[src/rtl/wb_port_arbiter_if.sv]
// Register-file write-port bus shared by the WB stage, the MDU and the arbiter.
// The arbiter connects through the slave modport; the pipeline/MDU/RF side uses master.
interface wb_port_arbiter_if;
  logic        pipe_wreg;
  logic [4:0]  pipe_rn;
  logic [31:0] pipe_wdi;
  logic        mdu_valid;
  logic [4:0]  mdu_rn;
  logic [31:0] mdu_data;
  logic        mdu_ready;
  logic        rf_we;
  logic [4:0]  rf_wn;
  logic [31:0] rf_d;
  logic        stall;
  logic [2:0]  fifo_count;

  modport slave (
    input  pipe_wreg, pipe_rn, pipe_wdi, mdu_valid, mdu_rn, mdu_data,
    output mdu_ready, rf_we, rf_wn, rf_d, stall, fifo_count
  );

  modport master (
    output pipe_wreg, pipe_rn, pipe_wdi, mdu_valid, mdu_rn, mdu_data,
    input  mdu_ready, rf_we, rf_wn, rf_d, stall, fifo_count
  );
endinterface

[src/rtl/wb_port_arbiter.sv]
// Register-file write-port arbiter: pipeline has priority, MDU results queue in a FIFO,
// and a starvation counter forces a one-cycle stall. Optional macro: WB_ARB_BYPASS_EN.
module wb_port_arbiter #(
  parameter int DEPTH    = 2,
  parameter int MAX_WAIT = 4
) (
  input  logic                clk,
  input  logic                clrn,
  wb_port_arbiter_if.slave    bus
);
  localparam int PW = (DEPTH > 1) ? $clog2(DEPTH) : 1;

  logic [36:0]   mem_r [DEPTH];
  logic [PW-1:0] rd_ptr_r;
  logic [PW-1:0] wr_ptr_r;
  logic [2:0]    count_r;
  logic [3:0]    wait_cnt_r;

  logic          empty_s;
  logic          force_s;
  logic          space_s;
  logic          grant_s;
  logic          pop_s;
  logic          push_s;
  logic          bypass_s;
  logic          stall_s;
  logic [4:0]    wn_s;
  logic [31:0]   d_s;
  logic [36:0]   head_s;

  assign empty_s = (count_r == 3'd0);
  assign space_s = (count_r < 3'(DEPTH));
  // The empty guard is redundant with wait_cnt clearing but keeps a pop off an empty FIFO.
  assign force_s = (wait_cnt_r == 4'(MAX_WAIT)) && !empty_s;
  assign head_s  = mem_r[rd_ptr_r];

  function automatic logic [PW-1:0] ptr_inc(input logic [PW-1:0] ptr);
    ptr_inc = (ptr == PW'(DEPTH - 1)) ? {PW{1'b0}} : ptr + PW'(1);
  endfunction

  // Grant selection and write-port mux.
  always_comb begin
    grant_s  = 1'b0;
    pop_s    = 1'b0;
    bypass_s = 1'b0;
    stall_s  = 1'b0;
    wn_s     = 5'd0;
    d_s      = 32'd0;
    if (force_s) begin
      grant_s = 1'b1;
      pop_s   = 1'b1;
      stall_s = bus.pipe_wreg;
      wn_s    = head_s[36:32];
      d_s     = head_s[31:0];
    end else if (bus.pipe_wreg) begin
      grant_s = 1'b1;
      wn_s    = bus.pipe_rn;
      d_s     = bus.pipe_wdi;
    end else if (!empty_s) begin
      grant_s = 1'b1;
      pop_s   = 1'b1;
      wn_s    = head_s[36:32];
      d_s     = head_s[31:0];
    end else begin
`ifdef WB_ARB_BYPASS_EN
      if (bus.mdu_valid) begin
        grant_s  = 1'b1;
        bypass_s = 1'b1;
        wn_s     = bus.mdu_rn;
        d_s      = bus.mdu_data;
      end else begin
        grant_s  = 1'b0;
      end
`else
      grant_s = 1'b0;
`endif
    end
  end

  assign push_s = bus.mdu_valid && space_s && !bypass_s;

  // Outputs are forced quiet while reset is asserted, even with requests pending.
  assign bus.rf_we      = clrn && grant_s && (wn_s != 5'd0);
  assign bus.rf_wn      = wn_s;
  assign bus.rf_d       = d_s;
  assign bus.stall      = clrn && stall_s;
  assign bus.mdu_ready  = clrn && space_s;
  assign bus.fifo_count = count_r;

  // FIFO storage, pointers, occupancy and head starvation counter.
  always_ff @(posedge clk or negedge clrn) begin
    if (!clrn) begin
      for (int i = 0; i < DEPTH; i++) begin
        mem_r[i] <= 37'd0;
      end
      rd_ptr_r   <= {PW{1'b0}};
      wr_ptr_r   <= {PW{1'b0}};
      count_r    <= 3'd0;
      wait_cnt_r <= 4'd0;
    end else begin
      if (push_s) begin
        mem_r[wr_ptr_r] <= {bus.mdu_rn, bus.mdu_data};
        wr_ptr_r        <= ptr_inc(wr_ptr_r);
      end
      if (pop_s) begin
        rd_ptr_r <= ptr_inc(rd_ptr_r);
      end
      count_r <= count_r + {2'b00, push_s} - {2'b00, pop_s};
      if (empty_s || pop_s) begin
        wait_cnt_r <= 4'd0;
      end else if (wait_cnt_r != 4'(MAX_WAIT)) begin
        wait_cnt_r <= wait_cnt_r + 4'd1;
      end else begin
        wait_cnt_r <= wait_cnt_r;
      end
    end
  end
endmodule

[src/flat_wrapper.sv]
// flat-port wrapper written by rule: the top's interface ports become plain ports
module wb_port_arbiter_flat 
#(
  parameter int DEPTH    = 2,
  parameter int MAX_WAIT = 4
)
  (clk, clrn, bus_pipe_wreg, bus_pipe_rn, bus_pipe_wdi, bus_mdu_valid, bus_mdu_rn, bus_mdu_data, bus_mdu_ready, bus_rf_we, bus_rf_wn, bus_rf_d, bus_stall, bus_fifo_count);
  wb_port_arbiter_if bus_i ();
  input  logic clk;
  input  logic clrn;
  input wire logic [$bits(bus_i.pipe_wreg)-1:0] bus_pipe_wreg;
  input wire logic [$bits(bus_i.pipe_rn)-1:0] bus_pipe_rn;
  input wire logic [$bits(bus_i.pipe_wdi)-1:0] bus_pipe_wdi;
  input wire logic [$bits(bus_i.mdu_valid)-1:0] bus_mdu_valid;
  input wire logic [$bits(bus_i.mdu_rn)-1:0] bus_mdu_rn;
  input wire logic [$bits(bus_i.mdu_data)-1:0] bus_mdu_data;
  output wire logic [$bits(bus_i.mdu_ready)-1:0] bus_mdu_ready;
  output wire logic [$bits(bus_i.rf_we)-1:0] bus_rf_we;
  output wire logic [$bits(bus_i.rf_wn)-1:0] bus_rf_wn;
  output wire logic [$bits(bus_i.rf_d)-1:0] bus_rf_d;
  output wire logic [$bits(bus_i.stall)-1:0] bus_stall;
  output wire logic [$bits(bus_i.fifo_count)-1:0] bus_fifo_count;
  assign bus_i.pipe_wreg = bus_pipe_wreg;
  assign bus_i.pipe_rn = bus_pipe_rn;
  assign bus_i.pipe_wdi = bus_pipe_wdi;
  assign bus_i.mdu_valid = bus_mdu_valid;
  assign bus_i.mdu_rn = bus_mdu_rn;
  assign bus_i.mdu_data = bus_mdu_data;
  assign bus_mdu_ready = bus_i.mdu_ready;
  assign bus_rf_we = bus_i.rf_we;
  assign bus_rf_wn = bus_i.rf_wn;
  assign bus_rf_d = bus_i.rf_d;
  assign bus_stall = bus_i.stall;
  assign bus_fifo_count = bus_i.fifo_count;
  wb_port_arbiter #(.DEPTH(DEPTH), .MAX_WAIT(MAX_WAIT)) u_core (.clk(clk), .clrn(clrn), .bus(bus_i));
endmodule
[config.mk]
export PLATFORM = ihp-sg13g2
export DESIGN_NAME = wb_port_arbiter_flat
export DESIGN_NICKNAME = d
export VERILOG_FILES = /design/src/rtl/wb_port_arbiter_if.sv /design/src/rtl/wb_port_arbiter.sv /design/src/flat_wrapper.sv
export SDC_FILE = /design/constraint.sdc
export NUM_CORES = 1
export LEC_CHECK = 0
export BUFFER_PORTS_ARGS = -buffer_cell sg13g2_buf_2
export CORE_UTILIZATION = 49
export CTS_CLUSTER_SIZE = 7
export DETAILED_ROUTE_END_ITERATION = 6
export GPL_ROUTABILITY_DRIVEN = 0
export PLACE_DENSITY_LB_ADDON = 0.2
export SLEW_MARGIN = 30
export SYNTH_ARGS = -nofsm -noshare
export SYNTH_HDL_FRONTEND = slang
export SYNTH_SLANG_ARGS = --single-unit
[constraint.sdc]
create_clock -name clk -period 2.5 [get_ports clk]
set_clock_uncertainty 0.2 [all_clocks]
set_input_delay 0.75 -clock clk [delete_from_list [all_inputs] [get_ports clk]]
set_output_delay 0.75 -clock clk [all_outputs]
set_load 0.05 [all_outputs]
[ihp-sg13g2_excerpts/config.mk]
# From ihp-sg13g2/config.mk (excerpt)
# A value set with ?= is a default, which the design's own settings replace.
export DONT_USE_CELLS += \
sg13g2_lgcp_1 \
sg13g2_sighold \
sg13g2_slgcp_1 \
sg13g2_dfrbp_2
export CORE_MARGIN ?= 17.5
export PLACE_DENSITY ?= 0.65
export MIN_ROUTING_LAYER    ?= Metal2
export MAX_ROUTING_LAYER    ?= Metal5
[ihp-sg13g2_excerpts/tech.lef]
# From ihp-sg13g2/lef/sg13g2_tech.lef (excerpt)
LAYER Metal2
  TYPE ROUTING ;
  DIRECTION VERTICAL ;
  PITCH 0.48 ;
  WIDTH 0.20 ;
END Metal2
LAYER Metal3
  TYPE ROUTING ;
  DIRECTION HORIZONTAL ;
  PITCH 0.42 ;
  WIDTH 0.20 ;
END Metal3
LAYER Metal4
  TYPE ROUTING ;
  DIRECTION VERTICAL ;
  PITCH 0.48 ;
  WIDTH 0.20 ;
END Metal4
LAYER Metal5
  TYPE ROUTING ;
  DIRECTION HORIZONTAL ;
  PITCH 0.42 ;
  WIDTH 0.20 ;
END Metal5
# From ihp-sg13g2/lef/sg13g2_stdcell.lef (excerpt)
SITE CoreSite
  CLASS CORE ;
  SIZE 0.48 BY 3.78 ;
END CoreSite
[ihp-sg13g2_excerpts/setRC.tcl]
# From ihp-sg13g2/setRC.tcl (excerpt)
# kohm/um and pF/um, for estimates until the routed wires are extracted.
set_layer_rc -layer Metal2 -resistance 2.53519E-03 -capacitance 1.69121E-04
set_layer_rc -layer Metal3 -resistance 1.54329E-03 -capacitance 1.82832E-04
set_layer_rc -layer Metal4 -resistance 6.31424E-04 -capacitance 1.66454E-04
set_layer_rc -layer Metal5 -resistance 6.84051E-04 -capacitance 8.57431E-05
set_wire_rc -signal -resistance 2.07259E-03 -capacitance 1.73072E-04
set_wire_rc -clock -resistance 2.48603E-03 -capacitance 1.44812E-04
[ihp-sg13g2_excerpts/cells.lib]
/* An excerpt, not the whole library; the values are those that the flow read. It holds, for a
   selection of cell families, the type with the most instances after synthesis (run 1). It also
   covers part of the worst setup path after layout (run 1). Delay tables are given for some arcs of
   that path. Of an arc's conditions, only those that set its delay on the path are kept. The other
   tables are samples, cut to their first index points. Everything else is left out. */
/* ihp-sg13g2/lib/sg13g2_stdcell_typ_1p20V_25C.lib */
library (sg13g2_stdcell_typ_1p20V_25C) {
  delay_model : table_lookup;
  capacitive_load_unit (1,pf);
  leakage_power_unit : "1pW";
  time_unit : "1ns";
  voltage_unit : "1V";
  nom_temperature : 25;
  nom_voltage : 1.2;
  operating_conditions (sg13g2_stdcell_typ_1p20V_25C) {
    process : 1;
    temperature : 25;
    voltage : 1.2;
  }
  lu_table_template (TIMING_DELAY_7x7ds1) {
    variable_1 : input_net_transition;
    variable_2 : total_output_net_capacitance;
  }
  power_lut_template (passive_POWER_7x1ds1) {
    variable_1 : input_transition_time;
  }
  cell (sg13g2_a22oi_1) {
    area : 10.8486;
    cell_leakage_power : 138.865;
    pin (Y) {
      direction : "output";
      function : "!((A1*A2)+(B1*B2))";
      timing () {
        related_pin : "B1";
        timing_sense : negative_unate;
        timing_type : combinational;
        when : "(A1 * !A2)";
        cell_fall (TIMING_DELAY_7x7ds1) {
          index_1 ("0.0186, 0.0966, 0.174, 0.3294, 0.6408, 1.263, 2.5074");
          index_2 ("0.001, 0.0234, 0.039, 0.0648, 0.108, 0.18, 0.3");
          values ( \
            "0.0392895, 0.132523, 0.196442, 0.30198, 0.478713, 0.772767, 1.26256", \
            "0.0650739, 0.169775, 0.234439, 0.340291, 0.517098, 0.811561, 1.30114", \
            "0.0807496, 0.201356, 0.269038, 0.376183, 0.553323, 0.847641, 1.33809", \
            "0.101953, 0.253105, 0.329126, 0.443632, 0.624518, 0.919581, 1.40981", \
            "0.129183, 0.333669, 0.427206, 0.559187, 0.756708, 1.06264, 1.55541", \
            "0.164868, 0.452975, 0.575339, 0.742205, 0.976654, 1.3183, 1.8381", \
            "0.213162, 0.613124, 0.787726, 1.0131, 1.31454, 1.73101, 2.32556" \
          );
        }
      }
    }
    pin (A1) {
      direction : "input";
      capacitance : 0.00310361;
      rise_capacitance : 0.00308057;
      fall_capacitance : 0.00312665;
    }
    pin (A2) {
      direction : "input";
      capacitance : 0.00309569;
      rise_capacitance : 0.00314706;
      fall_capacitance : 0.00304433;
    }
    pin (B1) {
      direction : "input";
      capacitance : 0.00303787;
      rise_capacitance : 0.00317505;
      fall_capacitance : 0.0029007;
    }
    pin (B2) {
      direction : "input";
      capacitance : 0.00301539;
      rise_capacitance : 0.00307879;
      fall_capacitance : 0.002952;
    }
  }
  cell (sg13g2_buf_2) {
    area : 9.072;
    pin (X) {
      direction : "output";
      function : "A";
      timing () {
        related_pin : "A";
        timing_sense : positive_unate;
        timing_type : combinational;
        cell_rise (TIMING_DELAY_7x7ds1) {
          index_1 ("0.0186, 0.0966, 0.174, 0.3294, 0.6408, 1.263, 2.5074");
          index_2 ("0.001, 0.0468, 0.078, 0.1296, 0.216, 0.36, 0.6");
          values ( \
            "0.0560683, 0.126202, 0.169967, 0.241918, 0.362315, 0.562233, 0.895548", \
            "0.0935084, 0.164723, 0.20844, 0.280341, 0.400506, 0.601202, 0.934418", \
            "0.117733, 0.190429, 0.234213, 0.306203, 0.42641, 0.626761, 0.960431", \
            "0.152792, 0.229717, 0.272788, 0.344359, 0.46425, 0.664215, 0.997503", \
            "0.200937, 0.287749, 0.330368, 0.401223, 0.520785, 0.719891, 1.05289", \
            "0.26609, 0.368462, 0.411913, 0.48229, 0.601108, 0.800279, 1.13212", \
            "0.354724, 0.48041, 0.528316, 0.600564, 0.719995, 0.917843, 1.24889" \
          );
        }
      }
    }
    pin (A) {
      direction : "input";
      capacitance : 0.00261926;
      rise_capacitance : 0.002663;
      fall_capacitance : 0.00257552;
    }
  }
  cell (sg13g2_buf_8) {
    area : 23.5872;
    cell_leakage_power : 692.69;
    pin (X) {
      direction : "output";
      function : "A";
    }
    pin (A) {
      direction : "input";
      capacitance : 0.00856578;
      rise_capacitance : 0.00870885;
      fall_capacitance : 0.00842272;
    }
  }
  cell (sg13g2_dfrbpq_1) {
    area : 48.9888;
    cell_leakage_power : 510.516;
    pin (Q) {
      direction : "output";
      function : "IQ";
    }
    pin (CLK) {
      direction : "input";
      capacitance : 0.00276968;
      rise_capacitance : 0.00296935;
      fall_capacitance : 0.00253673;
      internal_power () {
        rise_power (passive_POWER_7x1ds1) {
          index_1 ("0.0186, 0.0966, 0.174");
          values ( \
            "0.0110468, 0.0106605, 0.0106869" \
          );
        }
      }
    }
    pin (D) {
      direction : "input";
      capacitance : 0.00141962;
      rise_capacitance : 0.00140953;
      fall_capacitance : 0.00142972;
    }
    pin (RESET_B) {
      direction : "input";
      capacitance : 0.00508666;
      rise_capacitance : 0.00509659;
      fall_capacitance : 0.00507838;
    }
    ff (IQ,IQN) {
      clear : "RESET_B'";
      clocked_on : "CLK";
      next_state : "D";
    }
  }
  cell (sg13g2_inv_1) {
    area : 5.4432;
    cell_leakage_power : 63.0032;
    pin (Y) {
      direction : "output";
      function : "!(A)";
    }
    pin (A) {
      direction : "input";
      capacitance : 0.00286745;
      rise_capacitance : 0.0029192;
      fall_capacitance : 0.00281571;
    }
  }
  cell (sg13g2_mux2_1) {
    area : 18.144;
    cell_leakage_power : 246.339;
    pin (X) {
      direction : "output";
      function : "(!S*A0)+(S*A1)";
    }
    pin (A0) {
      direction : "input";
      capacitance : 0.00278055;
      rise_capacitance : 0.00282301;
      fall_capacitance : 0.00273808;
    }
    pin (A1) {
      direction : "input";
      capacitance : 0.00288461;
      rise_capacitance : 0.0029269;
      fall_capacitance : 0.00284232;
    }
    pin (S) {
      direction : "input";
      capacitance : 0.00505031;
      rise_capacitance : 0.00509659;
      fall_capacitance : 0.00500403;
    }
  }
  cell (sg13g2_nor2_2) {
    area : 10.8864;
    pin (Y) {
      direction : "output";
      function : "!(A+B)";
      timing () {
        related_pin : "B";
        timing_sense : negative_unate;
        timing_type : combinational;
        cell_rise (TIMING_DELAY_7x7ds1) {
          index_1 ("0.0186, 0.0966, 0.174, 0.3294, 0.6408, 1.263, 2.5074");
          index_2 ("0.001, 0.0234, 0.039, 0.0648, 0.108, 0.18, 0.3");
          values ( \
            "0.0310609, 0.0993172, 0.144975, 0.219761, 0.344584, 0.552478, 0.899323", \
            "0.0515849, 0.133242, 0.179925, 0.255235, 0.380412, 0.588677, 0.935714", \
            "0.062146, 0.161613, 0.212425, 0.289809, 0.415365, 0.623506, 0.970105", \
            "0.0767924, 0.204997, 0.266687, 0.354271, 0.486423, 0.696637, 1.04305", \
            "0.0960221, 0.26652, 0.346924, 0.456857, 0.612191, 0.839146, 1.19266", \
            "0.121341, 0.34647, 0.454533, 0.599503, 0.797765, 1.07213, 1.46405", \
            "0.153764, 0.45101, 0.594452, 0.790402, 1.05603, 1.41106, 1.90204" \
          );
        }
      }
    }
    pin (A) {
      direction : "input";
      capacitance : 0.00580332;
      rise_capacitance : 0.0057576;
      fall_capacitance : 0.00584904;
    }
    pin (B) {
      direction : "input";
      capacitance : 0.00560432;
      rise_capacitance : 0.00575112;
      fall_capacitance : 0.00545751;
    }
  }
}
**Cells and area after synthesis (run 1), for the excerpt's cell types**

Instances and area:

| cell type | number | area (µm²) |
|---|---|---|
| mux2_1 | 104 | 1887.0 |
| dfrbpq_1 | 83 | 4066.1 |
| a22oi_1 | 39 | 423.1 |
| inv_1 | 38 | 206.8 |
| buf_8 | 5 | 117.9 |
| buf_2 | 4 | 36.3 |
| nor2_2 | 2 | 21.8 |
| other types (21) | 60 | 811.0 |
| total | 335 | 7570.0 |

**Worst setup path after layout (run 1), arc by arc**

With extracted wires. A load is pins plus wire; the timer also models wire resistance, so a delay can differ from the table's value at that load.

- Kind: in2out
- Input arrival: 0.7500 ns

Arc by arc:

| cell type | timing arc | edge in and out | input wire delay (ns) | input slew (ns) | output load (pF) | cell delay (ns) |
|---|---|---|---|---|---|---|
| buf_2 | A->X | fall->fall | 0.0000 | 0.0001 | 0.0099 | 0.0643 |
| inv_2 | A->Y | fall->rise | 0.0001 | 0.0271 | 0.0173 | 0.0442 |
| a21oi_2 | B1->Y | rise->fall | 0.0002 | 0.0424 | 0.0091 | 0.0369 |
| nor2_2 | B->Y | fall->rise | 0.0001 | 0.0527 | 0.0149 | 0.0859 |
| buf_8 | A->X | rise->rise | 0.0001 | 0.0809 | 0.0524 | 0.1054 |
| buf_4 | A->X | rise->rise | 0.0030 | 0.0406 | 0.0421 | 0.1160 |
| a22oi_1 | B1->Y | rise->fall | 0.0007 | 0.0571 | 0.0069 | 0.0781 |
| inv_1 | A->Y | fall->rise | 0.0001 | 0.0668 | 0.0034 | 0.0407 |
| buf_2 | A->X | rise->rise | 0.0000 | 0.0311 | 0.0552 | 0.1435 |

- Data arrival time: 1.4703 ns
- Data required time: 1.5500 ns
- Slack: 0.0797 ns

==> run summary, run 1 <==
Status - complete, but fails checks
Failing checks - max-fanout violations
Slew at the pin with the worst max-slew slack - 0.251 ns
Vias in the first global route - 3384
Post-Route WL - 14200 µm
Final #Nets - 579
CTS tree - built
Synth area leader - dfrbpq_1
ANT nets after route - 0
Clock Sinks - 83
Area delta synth->final - 22.5%
Largest net degree at the start of global routing - 17
H-tree lvl count - 4
CP Buf/Inv Count - 6
Die Y - 159 µm
Critical path type - primary input to output port
I/O pins - 121
Pwr per Cell Area - 632 mW/mm²
Max-fanout violation count - 1
Leakage - 419 nW
Cts bufs inserted - 17
Fmax - 413 MHz
Startpoint types - primary input
Synthesized area per cell - 22.6 µm²
Via-to-Cell Ratio - 5.78
Setup crit end kind - output port
Critical Path Fanout Max - 8
Clock-pin slew on the worst setup and hold paths - 0.04 ns
Top cells by count, synth - mux2_1 (104), dfrbpq_1 (83), a22oi_1 (39)
HPWL Detailed - 11300 µm
CP peak stage delay - 0.14 ns
WL Metal4 - 78 µm
Class of the worst hold path - register to register
Core Box Area - 0.0150 mm²
Starting density of the core - 0.505
Slew HR - 0.900
Initial antenna violation count - 0
WP data arrival - 1.47 ns
Crit-path cells - buf_2 -> inv_2 -> a21oi_2 -> nor2_2 -> buf_8 -> buf_4 -> a22oi_1 -> inv_1 -> buf_2
Cells after DPL - 482
Cell family with most CP delay - buffers and inverters
CTS Buffer Depth - 2
Final Cell Area - 0.00927 mm²
Die X - 159 µm
Area contributors post-synth - dfrbpq_1 (54%), mux2_1 (25%), a22oi_1 (5.6%)
# Taps - 0
Req. time, crit path - 1.55 ns
Final Critical Period - 2.42 ns
Total congestion overflow - 0
Gr usage total - 0.0779
Die area - 0.0254 mm²
Count of cell types in the netlist - 28
Uppermost layer routed - Metal4
First-pass GRT wire length - 22400 µm
Cell Count, Final, Fillers Out - 512
MaxCap Viol Count - 0
Sequential area share after synthesis - 0.537
Number of buffers added on ports - 120
Detailed-route DRC error count - 0
Hold_buf cts - 0
Synth Warn # - 1
Fin. max-slew vios - 0
First DRT Iteration DRCs - 123
TNS Setup - 0 ns
Clock root cell - buf_4
Wire length on Metal3 - 6400 µm
Layout Utilization - 0.619
Wire length on Metal2 - 7770 µm
Cell with the most instances after synthesis - mux2_1
Final setup vio count - 0
Synth Instances - 335
Netlist Area Pre-Place - 0.00757 mm²
Ant. Diodes - 0
Total number of vias - 2957
Flop and latch count out of synthesis - 83
Slowest CP cell - buf_2
Ratio of cells with drive above 1 in the final layout - 0.332
Most used DFF post-synth - dfrbpq_1
Syn nets - 413
Hold slack - 0.0985 ns
Rows - 32
Share of Yosys cell area claimed by the top area cell type - 0.537
Pre-antenna DRT Iters - 4
Later-pin clock latency in the skew report - 0.34 ns
Final Hold Violating Endpoints - 0
DP Area - 0.00871 mm²
Top cell by count, worst path - buf_2
Final Cycle Share - 0.968
WL/cell - 27.8 µm
Worst vdd ir - 8.15 mV
[stage by stage]
stage / total power (W) / worst slack (ns)
global route: 0.00616 / -0.00168
floorplan: 0.00453 / 0.0912
global placement: 0.00496 / 0.0551
finish: 0.00586 / 0.0797
detailed placement: 0.00500 / 0.0245
CTS: 0.00585 / 0.0244
[final timing paths]
kind                                               startpoint                           end  slack (ns)  cells past startpoint
hold / removal                    u_core.wr_ptr_r$_DFFE_PN0P_   u_core.wr_ptr_r$_DFFE_PN0P_         0.1                      1
max in group asynchronous                                clrn  u_core.mem_r[14]$_DFFE_PN0P_        0.73                      5
min in group asynchronous                                clrn  u_core.mem_r[68]$_DFFE_PN0P_        0.48                      1
setup reg to reg           u_core.bus.fifo_count[2]$_DFF_PN0_  u_core.mem_r[56]$_DFFE_PN0P_        1.04                      6
hold reg to reg                   u_core.wr_ptr_r$_DFFE_PN0P_   u_core.wr_ptr_r$_DFFE_PN0P_         0.1                      1
setup / recovery                                bus_pipe_wreg                   bus_rf_d[7]        0.08                      9
[where the power goes]
group	internal [W]	total (W)	switching [W]
Clock	0.000498	0.000847	0.000349
Combinational	0.00109	0.00209	0.00100
Sequential	0.00268	0.00292	0.000242
Total	0.00427	0.00586	0.00159
[layer usage]
metal | track usage | vias up
Metal4 | 0.000533 | 0
Metal2 | 0.196 | 1335
Metal3 | 0.124 | 24
Metal1 | - | 1598
Metal5 | 0 | -
[logic make-up (layout without fill, tap and decap cells)]
| family | count (synthesis) | after routing | synth area share |
|---|---|---|---|
| compound gates | 43 | 43 | 0.0621 |
| buf+inv | 59 | 236 | 0.0791 |
| xor+xnor | 6 | 6 | 0.0115 |
| mux | 112 | 112 | 0.270 |
| simple gates | 32 | 32 | 0.0398 |
| flops | 83 | 83 | 0.537 |
[cell type report]
type	instances	area (µm²)
Inverter	38	209
Sequential cell	83	4070
Timing Repair Buffer	168	1620
Clock inverter	13	70.8
Multi-Input combinational cell	193	2920
Fill cell	767	5710
Clock buffer	17	392
[placed cells by master, fill, tap and decap left out, drive strengths merged]
| master | count |
|---|---|
| a21oi | 2 |
| nor3 | 3 |
| and4 | 1 |
| nand3b | 1 |
| xnor2 | 3 |
| or2 | 1 |
| nor2b | 5 |
| nor2 | 6 |
| a22oi | 39 |
| nand2b | 2 |
| xor2 | 3 |
| inv | 51 |
| nand2 | 4 |
| and2 | 3 |
| o21ai | 2 |
| nand3 | 3 |
| dfrbpq | 83 |
| buf | 185 |
| mux2 | 112 |
| nor4 | 3 |
[repair_timing]
action | 4_1_cts | 5_1_grt
hold endpoints to repair | 0 | 0
setup buffers | 0 | 0
setup endpoints to repair | 0 | 30
gates resized for setup | 0 | 17
[state kept, by name, indices dropped and copies added (netlist names)]
name / cells
u_core.wait_cnt_r: 4
u_core.bus.fifo_count: 3
u_core.rd_ptr_r: 1
u_core.mem_r: 74
u_core.wr_ptr_r: 1
Power figures use the tool's default switching activity.
==> run 2, diff against run 1 <==
ABC_AREA = 1   (was not set)
==> run summary, run 2 <==
Critical path type - primary input to output port (unchanged)
Pre-antenna DRT Iters - 4 (unchanged)
Total congestion overflow - 0 (unchanged)
Synthesized area per cell - 15.2 µm² (was 22.6 µm²)
Final Critical Period - 2.44 ns (was 2.42 ns)
ANT nets after route - 0 (unchanged)
Clock-pin slew on the worst setup and hold paths - 0.04 ns (about the same)
Via-to-Cell Ratio - 5.62 (was 5.78)
Flop and latch count out of synthesis - 83 (unchanged)
Die Y - 161 µm (was 159 µm)
CTS Buffer Depth - 2 (unchanged)
Final Hold Violating Endpoints - 0 (unchanged)
Later-pin clock latency in the skew report - 0.33 ns (was 0.34 ns)
Detailed-route DRC error count - 0 (unchanged)
Failing checks - max-fanout violations (unchanged)
Netlist Area Pre-Place - 0.00777 mm² (was 0.00757 mm²)
Wire length on Metal2 - 8600 µm (was 7770 µm)
# Taps - 0 (unchanged)
Setup ws final - 0.0634 ns (was 0.0797 ns)
WL Metal4 - 362 µm (was 78 µm)
Pwr per Cell Area - 563 mW/mm² (was 632 mW/mm²)
Number of buffers added on ports - 120 (unchanged)
Total number of vias - 3987 (was 2957)
Commonest non-fill, non-tap cells in the layout - buf_2 (130), o21ai_1 (110), nand2_1 (87) (was buf_2 (118), mux2_1 (104), dfrbpq_1 (83))
Die area - 0.0259 mm² (was 0.0254 mm²)
Slew HR - 0.910 (was 0.900)
Pwr Total - 0.00543 W (was 0.00586 W)
Rows - 32 (unchanged)
First DRT Iteration DRCs - 165 (was 123)
Most common cell after layout, fill and taps aside - buf_2 (unchanged)
Count of cell types in the netlist - 24 (was 28)
Switching power of the nets - 0.00166 W (was 0.00159 W)
Largest net degree at the start of global routing - 17 (unchanged)
Biggest register - u_core.mem_r (unchanged)
Synth Warn # - 1 (unchanged)
Clock Sinks - 83 (unchanged)
RSZ-0062 raised after global routing - yes
Vias in the first global route - 4035 (was 3384)
CTS tree - built (unchanged)
Setup crit end kind - output port (unchanged)
Critical path launch point - bus_pipe_wreg (unchanged)
Critical Path Fanout Max - 4 (was 8)
TNS Setup - 0 ns (unchanged)
Register share of total power - 0.516 (was 0.499)
Fin. max-slew vios - 0 (unchanged)
Hold_buf cts - 0 (unchanged)
Fillers - 815 (was 767)
Die X - 161 µm (was 159 µm)
First-pass GRT wire length - 25400 µm (was 22400 µm)
Comb pwr share - 0.328 (was 0.357)
Synth area leader - dfrbpq_1 (unchanged)
WL/cell - 23.0 µm (was 27.8 µm)
Number of flip-flops in the largest register - 74 (unchanged)
Area contributors post-synth - dfrbpq_1 (52%), o21ai_1 (13%), nand2_1 (8.3%) (was dfrbpq_1 (54%), mux2_1 (25%), a22oi_1 (5.6%))
Crit-path cells - buf_2 -> a21oi_2 -> buf_2 -> nand2_1 -> nand2_2 -> nor2_1 -> nor2b_2 -> nor2b_2 -> buf_4 (was buf_2 -> inv_2 -> a21oi_2 -> nor2_2 -> buf_8 -> buf_4 -> a22oi_1 -> inv_1 -> buf_2)
Slowest CP cell - a21oi_2 (was buf_2)
Leakage - 399 nW (was 419 nW)
Sequential area share after synthesis - 0.523 (was 0.537)
Worst vdd ir - 8.45 mV (was 8.15 mV)
Reg2reg start - u_core.bus.fifo_count[2]$_DFF_PN0_ (unchanged)
Wire length on Metal3 - 7320 µm (was 6400 µm)
Synth Instances - 511 (was 335)
FF+latch area - 0.00407 mm² (unchanged)
Multi-input gate area - 0.00300 mm² (was 0.00292 mm²)
Post-Route WL - 16300 µm (was 14200 µm)
HP Start - u_core.mem_r[46]$_DFFE_PN0P_ (was u_core.wr_ptr_r$_DFFE_PN0P_)
Top cells by count, synth - o21ai_1 (110), nand2_1 (89), dfrbpq_1 (83) (was mux2_1 (104), dfrbpq_1 (83), a22oi_1 (39))
Cts bufs inserted - 17 (unchanged)
Final Cycle Share - 0.975 (was 0.968)
WP data arrival - 1.49 ns (was 1.47 ns)
Status - complete, but fails checks (unchanged)
Core Box Area - 0.0152 mm² (was 0.0150 mm²)
Initial antenna violation count - 0 (unchanged)
Share of Yosys cell area claimed by the top area cell type - 0.523 (was 0.537)
Clock root cell - buf_4 (unchanged)
Syn nets - 589 (was 413)
I/O pins - 121 (unchanged)
Ant. Diodes - 0 (unchanged)
H-tree lvl count - 4 (unchanged)
CP peak stage delay - 0.13 ns (was 0.14 ns)
HPWL Detailed - 13000 µm (was 11300 µm)
Final setup vio count - 0 (unchanged)
Gr usage total - 0.0846 (was 0.0779)
Most used DFF post-synth - dfrbpq_1 (unchanged)
Starting density of the core - 0.513 (was 0.505)
MaxCap Viol Count - 0 (unchanged)
Clock power share - 0.156 (was 0.145)
Startpoint types - primary input (unchanged)
Switch share - 0.305 (was 0.272)
Class of the worst hold path - register to register (unchanged)
Final #Nets - 776 (was 579)
Int Power - 0.00377 W (was 0.00427 W)
Pre-CTS setup slack - -0.000262 ns (was 0.0245 ns)
Cell with the most instances after synthesis - o21ai_1 (was mux2_1)
Slew at the pin with the worst max-slew slack - 0.225 ns (was 0.251 ns)
Area delta synth->final - 24.2% (was 22.5%)
Max-fanout violation count - 1 (unchanged)
Ratio of cells with drive above 1 in the final layout - 0.252 (was 0.332)
Req. time, crit path - 1.55 ns (about the same)
Fmax - 410 MHz (was 413 MHz)
[run 2: cell count changes after synthesis, moves of 6 or more]
| cell | delta |
|---|---|
| a22oi_1 | -39 |
| mux2_1 | -102 |
| buf_2 | +8 |
| nand2_1 | +86 |
| nand2_2 | +6 |
| a21oi_1 | +34 |
| mux2_2 | -8 |
| nor2b_1 | +30 |
| inv_1 | +10 |
| nand3_1 | +37 |
| buf_4 | +10 |
| o21ai_1 | +108 |
[run 2: power by group through the flow]
stage	registers (W)	clock network (W)	logic, W
global placement	0.00280	0	0.00169
global route	0.00285	0.000914	0.00197
detailed placement	0.00282	0	0.00173
floorplan	0.00278	0	0.00129
CTS	0.00280	0.000859	0.00175
finish	0.00280	0.000848	0.00178
[run 2: per-layer routing]
metal | track usage | up-vias | share of wire
Metal4 | 0.000873 | 0 | 0.022
Metal5 | 0 | - | 0
Metal3 | 0.136 | 80 | 0.45
Metal1 | - | 2118 | -
Metal2 | 0.210 | 1789 | 0.53
[run 2: timing repair]
action,4_1_cts,5_1_grt
endpoints found under the setup margin,10,26
pin swaps,1,3
setup buffers,0,11
resized for setup,5,19
[run 2: worst max-delay path, delay by kind of cell]
kind / cells / cell delay [ns]
AOI/OAI and AO/OA: 1 / 0.13
buffers and inverters: 3 / 0.33
and+or+nand+nor: 5 / 0.28
[run 2: logic make-up after synthesis]
family / share of synthesized area
and+or+nand+nor: 0.202
AOI/OAI and AO/OA: 0.170
buffers and inverters: 0.0924
DFF: 0.523
xor gates and xnor gates: 0.00747
muxes: 0.00467
[run 2: final timing paths]
path	end	slack [ns]	cells past startpoint
worst max register to register	u_core.mem_r[68]$_DFFE_PN0P_	1.00	7
worst min-delay path	u_core.mem_r[46]$_DFFE_PN0P_	0.09	2
worst min register to register	u_core.mem_r[46]$_DFFE_PN0P_	0.09	2
min in group asynchronous	u_core.mem_r[25]$_DFFE_PN0P_	0.59	2
worst max-delay path	bus_rf_we	0.06	9
max in group asynchronous	u_core.mem_r[36]$_DFFE_PN0P_	0.90	4
[run 2: final cells by class]
class / count / area share
flip-flops and latches: 83 / 0.421
multi-input cells: 340 / 0.311
repair buffers: 204 / 0.189
clock buffers: 17 / 0.0406
inverters: 52 / 0.0305
clock inverters: 13 / 0.00733
[run 2: metrics by stage]
step | hold slack (ns) | cell area (µm²) | util | instances
after floorplan | 0.0654 | 7780 | - | 511
after global placement | 0.0754 | 9020 | 0.595 | 668
after detailed placement | 0.0791 | 9020 | 0.595 | 668
after CTS | 0.0907 | 9490 | 0.627 | 698
after global routing | 0.102 | 9650 | 0.637 | 709
final | 0.0884 | 9650 | 0.637 | 709
==> run 3, diff against run 2 <==
PLACE_DENSITY = 0.75   (was not set)
PLACE_DENSITY_LB_ADDON = not set   (was 0.2)
==> run summary, run 3 (same netlist as run 2, synthesis figures left out) <==
Global routing usage on Metal4 - 0 (was 0.000873)
GRT Max-Usage Layer - Metal2 (unchanged)
Cell Count, Final, Fillers Out - 707 (was 709)
Die X - 161 µm (unchanged)
Metal3 Resource Use GR - 0.133 (was 0.136)
Class of the worst hold path - register to register (unchanged)
Critical path type - primary input to output port (unchanged)
Status - complete, but fails checks (unchanged)
Clock root cell - buf_4 (unchanged)
Core Box Area - 0.0152 mm² (unchanged)
Number of flip-flops in the largest register - 74 (unchanged)
# Taps - 0 (unchanged)
Pwr per Cell Area - 568 mW/mm² (was 563 mW/mm²)
HPWL Detailed - 13200 µm (was 13000 µm)
Metal2 usage - 0.222 (was 0.210)
Most common cell after layout, fill and taps aside - buf_2 (unchanged)
CTS tree - built (unchanged)
Ratio of cells with drive above 1 in the final layout - 0.246 (was 0.252)
First-pass GRT wire length - 25900 µm (was 25400 µm)
Fin. max-slew vios - 0 (unchanged)
WP data arrival - 1.48 ns (was 1.49 ns)
Slowest CP cell - buf_2 (was a21oi_2)
Switch share - 0.306 (was 0.305)
Detailed-route DRC error count - 0 (unchanged)
Final Cycle Share - 0.971 (was 0.975)
Layout Utilization - 0.633 (was 0.637)
Commonest non-fill, non-tap cells in the layout - buf_2 (127), o21ai_1 (110), nand2_1 (87) (was buf_2 (130), o21ai_1 (110), nand2_1 (87))
Worst vdd ir - 11.6 mV (was 8.45 mV)
Hold slack - 0.0874 ns (was 0.0884 ns)
Slew at the pin with the worst max-slew slack - 0.235 ns (was 0.225 ns)
Startpoint types - primary input (unchanged)
Switching power of the nets - 0.00167 W (was 0.00166 W)
Clock Sinks - 83 (unchanged)
WL Metal4 - 271 µm (was 362 µm)
Final Critical Period - 2.43 ns (was 2.44 ns)
Biggest register - u_core.mem_r (unchanged)
Starting density of the core - 0.513 (unchanged)
Setup ws final - 0.0720 ns (was 0.0634 ns)
Die area - 0.0259 mm² (unchanged)
Rows - 32 (unchanged)
Later-pin clock latency in the skew report - 0.33 ns (about the same)
Via-to-Cell Ratio - 5.58 (was 5.62)
Total number of vias - 3944 (was 3987)
Gr usage total - 0.0863 (was 0.0846)
Wire length on Metal2 - 9140 µm (was 8600 µm)
Register share of total power - 0.516 (about the same)
Slew HR - 0.906 (was 0.910)
Area delta synth->final - 23.4% (was 24.2%)
CTS Buffer Depth - 2 (unchanged)
Die Y - 161 µm (unchanged)
Clock power share - 0.156 (about the same)
Pre-antenna DRT Iters - 4 (unchanged)
Final setup vio count - 0 (unchanged)
Int Power - 0.00378 W (was 0.00377 W)
Leakage - 399 nW (about the same)
Ant. Diodes - 0 (unchanged)
Number of buffers added on ports - 120 (unchanged)
I/O pins - 121 (unchanged)
Total congestion overflow - 0 (unchanged)
Crit-path cells - buf_2 -> a21oi_2 -> inv_4 -> buf_8 -> buf_8 -> o21ai_1 -> buf_2 (was buf_2 -> a21oi_2 -> buf_2 -> nand2_1 -> nand2_2 -> nor2_1 -> nor2b_2 -> nor2b_2 -> buf_4)
Wire length on Metal3 - 6990 µm (was 7320 µm)
Cells after DPL - 671 (was 668)
Pre-CTS setup slack - 0.0191 ns (was -0.000262 ns)
Largest net degree at the start of global routing - 17 (unchanged)
Final Hold Violating Endpoints - 0 (unchanged)
MaxCap Viol Count - 0 (unchanged)
Failing checks - max-fanout violations (unchanged)
Final #Nets - 774 (was 776)
Comb pwr share - 0.328 (about the same)
Max-fanout violation count - 1 (unchanged)
Post-Route WL - 16400 µm (was 16300 µm)
Cts bufs inserted - 17 (unchanged)
Initial antenna violation count - 0 (unchanged)
Setup crit end kind - output port (unchanged)
ANT nets after route - 0 (unchanged)
Fmax - 412 MHz (was 410 MHz)
Critical Path Fanout Max - 8 (was 4)
CP peak stage delay - 0.17 ns (was 0.13 ns)
WL/cell - 23.2 µm (was 23.0 µm)
Req. time, crit path - 1.55 ns (about the same)
First DRT Iteration DRCs - 140 (was 165)
Vias in the first global route - 4124 (was 4035)
Clock-pin slew on the worst setup and hold paths - 0.03 ns (was 0.04 ns)
H-tree lvl count - 4 (unchanged)
==> run 3: area by class of cell <==
| cell class | count | area [µm²] |
|---|---|---|
| Clock buffer | 17 | 392 |
| Timing Repair Buffer | 202 | 1770 |
| Fill cell | 837 | 5560 |
| Clock inverter | 13 | 70.8 |
| Sequential cell | 83 | 4070 |
| Multi-Input combinational cell | 340 | 3000 |
| Inverter | 52 | 294 |
==> run 3: worst paths after layout <==
path	cells after the start	slack (ns)	end	startpoint
max in group asynchronous	5	0.73	u_core.wait_cnt_r[2]$_DFF_PN0_	clrn
min in group asynchronous	2	0.59	u_core.mem_r[65]$_DFFE_PN0P_	clrn
worst min-delay path	2	0.09	u_core.mem_r[67]$_DFFE_PN0P_	u_core.mem_r[67]$_DFFE_PN0P_
worst min register to register	2	0.09	u_core.mem_r[67]$_DFFE_PN0P_	u_core.mem_r[67]$_DFFE_PN0P_
worst max register to register	8	1.00	u_core.mem_r[63]$_DFFE_PN0P_	u_core.bus.fifo_count[2]$_DFF_PN0_
worst max-delay path	7	0.07	bus_rf_d[30]	bus_pipe_wreg
==> run 3: what timing repair did <==
item,4_1_cts,5_1_grt
setup buffers,0,7
setup endpoints to repair,9,25
gates resized for setup,2,13
hold buffers,0,0
pin swaps,0,3
==> run 3: power by group through the flow <==
stage / Combinational [W] / Clock, W / Sequential (W)
after global placement: 0.00171 / 0 / 0.00280
final: 0.00179 / 0.000850 / 0.00281
after CTS: 0.00176 / 0.000864 / 0.00281
after floorplan: 0.00129 / 0 / 0.00278
after global routing: 0.00197 / 0.000921 / 0.00285
after detailed placement: 0.00175 / 0 / 0.00282
==> run 3: layer usage <==
metal | vias to the layer above | part of all wire
Metal1 | 2111 | -
Metal2 | 1786 | 0.56
Metal3 | 47 | 0.43
Metal4 | 0 | 0.017
Metal5 | - | 0
==> run 3: critical path, delay by kind of cell <==
family          cells  cell delay [ns]
buf+inv             5             0.52
compound gates      2             0.21
==> run 3: through the flow <==
step	total power (W)	instance area [µm²]	TNS (ns)
3_3_place_gp	0.00451	9040	0
3_5_place_dp	0.00457	9040	0
5_1_grt	0.00574	9590	-0.00351
4_1_cts	0.00543	9500	0
6_report	0.00545	9590	0
2_1_floorplan	0.00407	7780	0
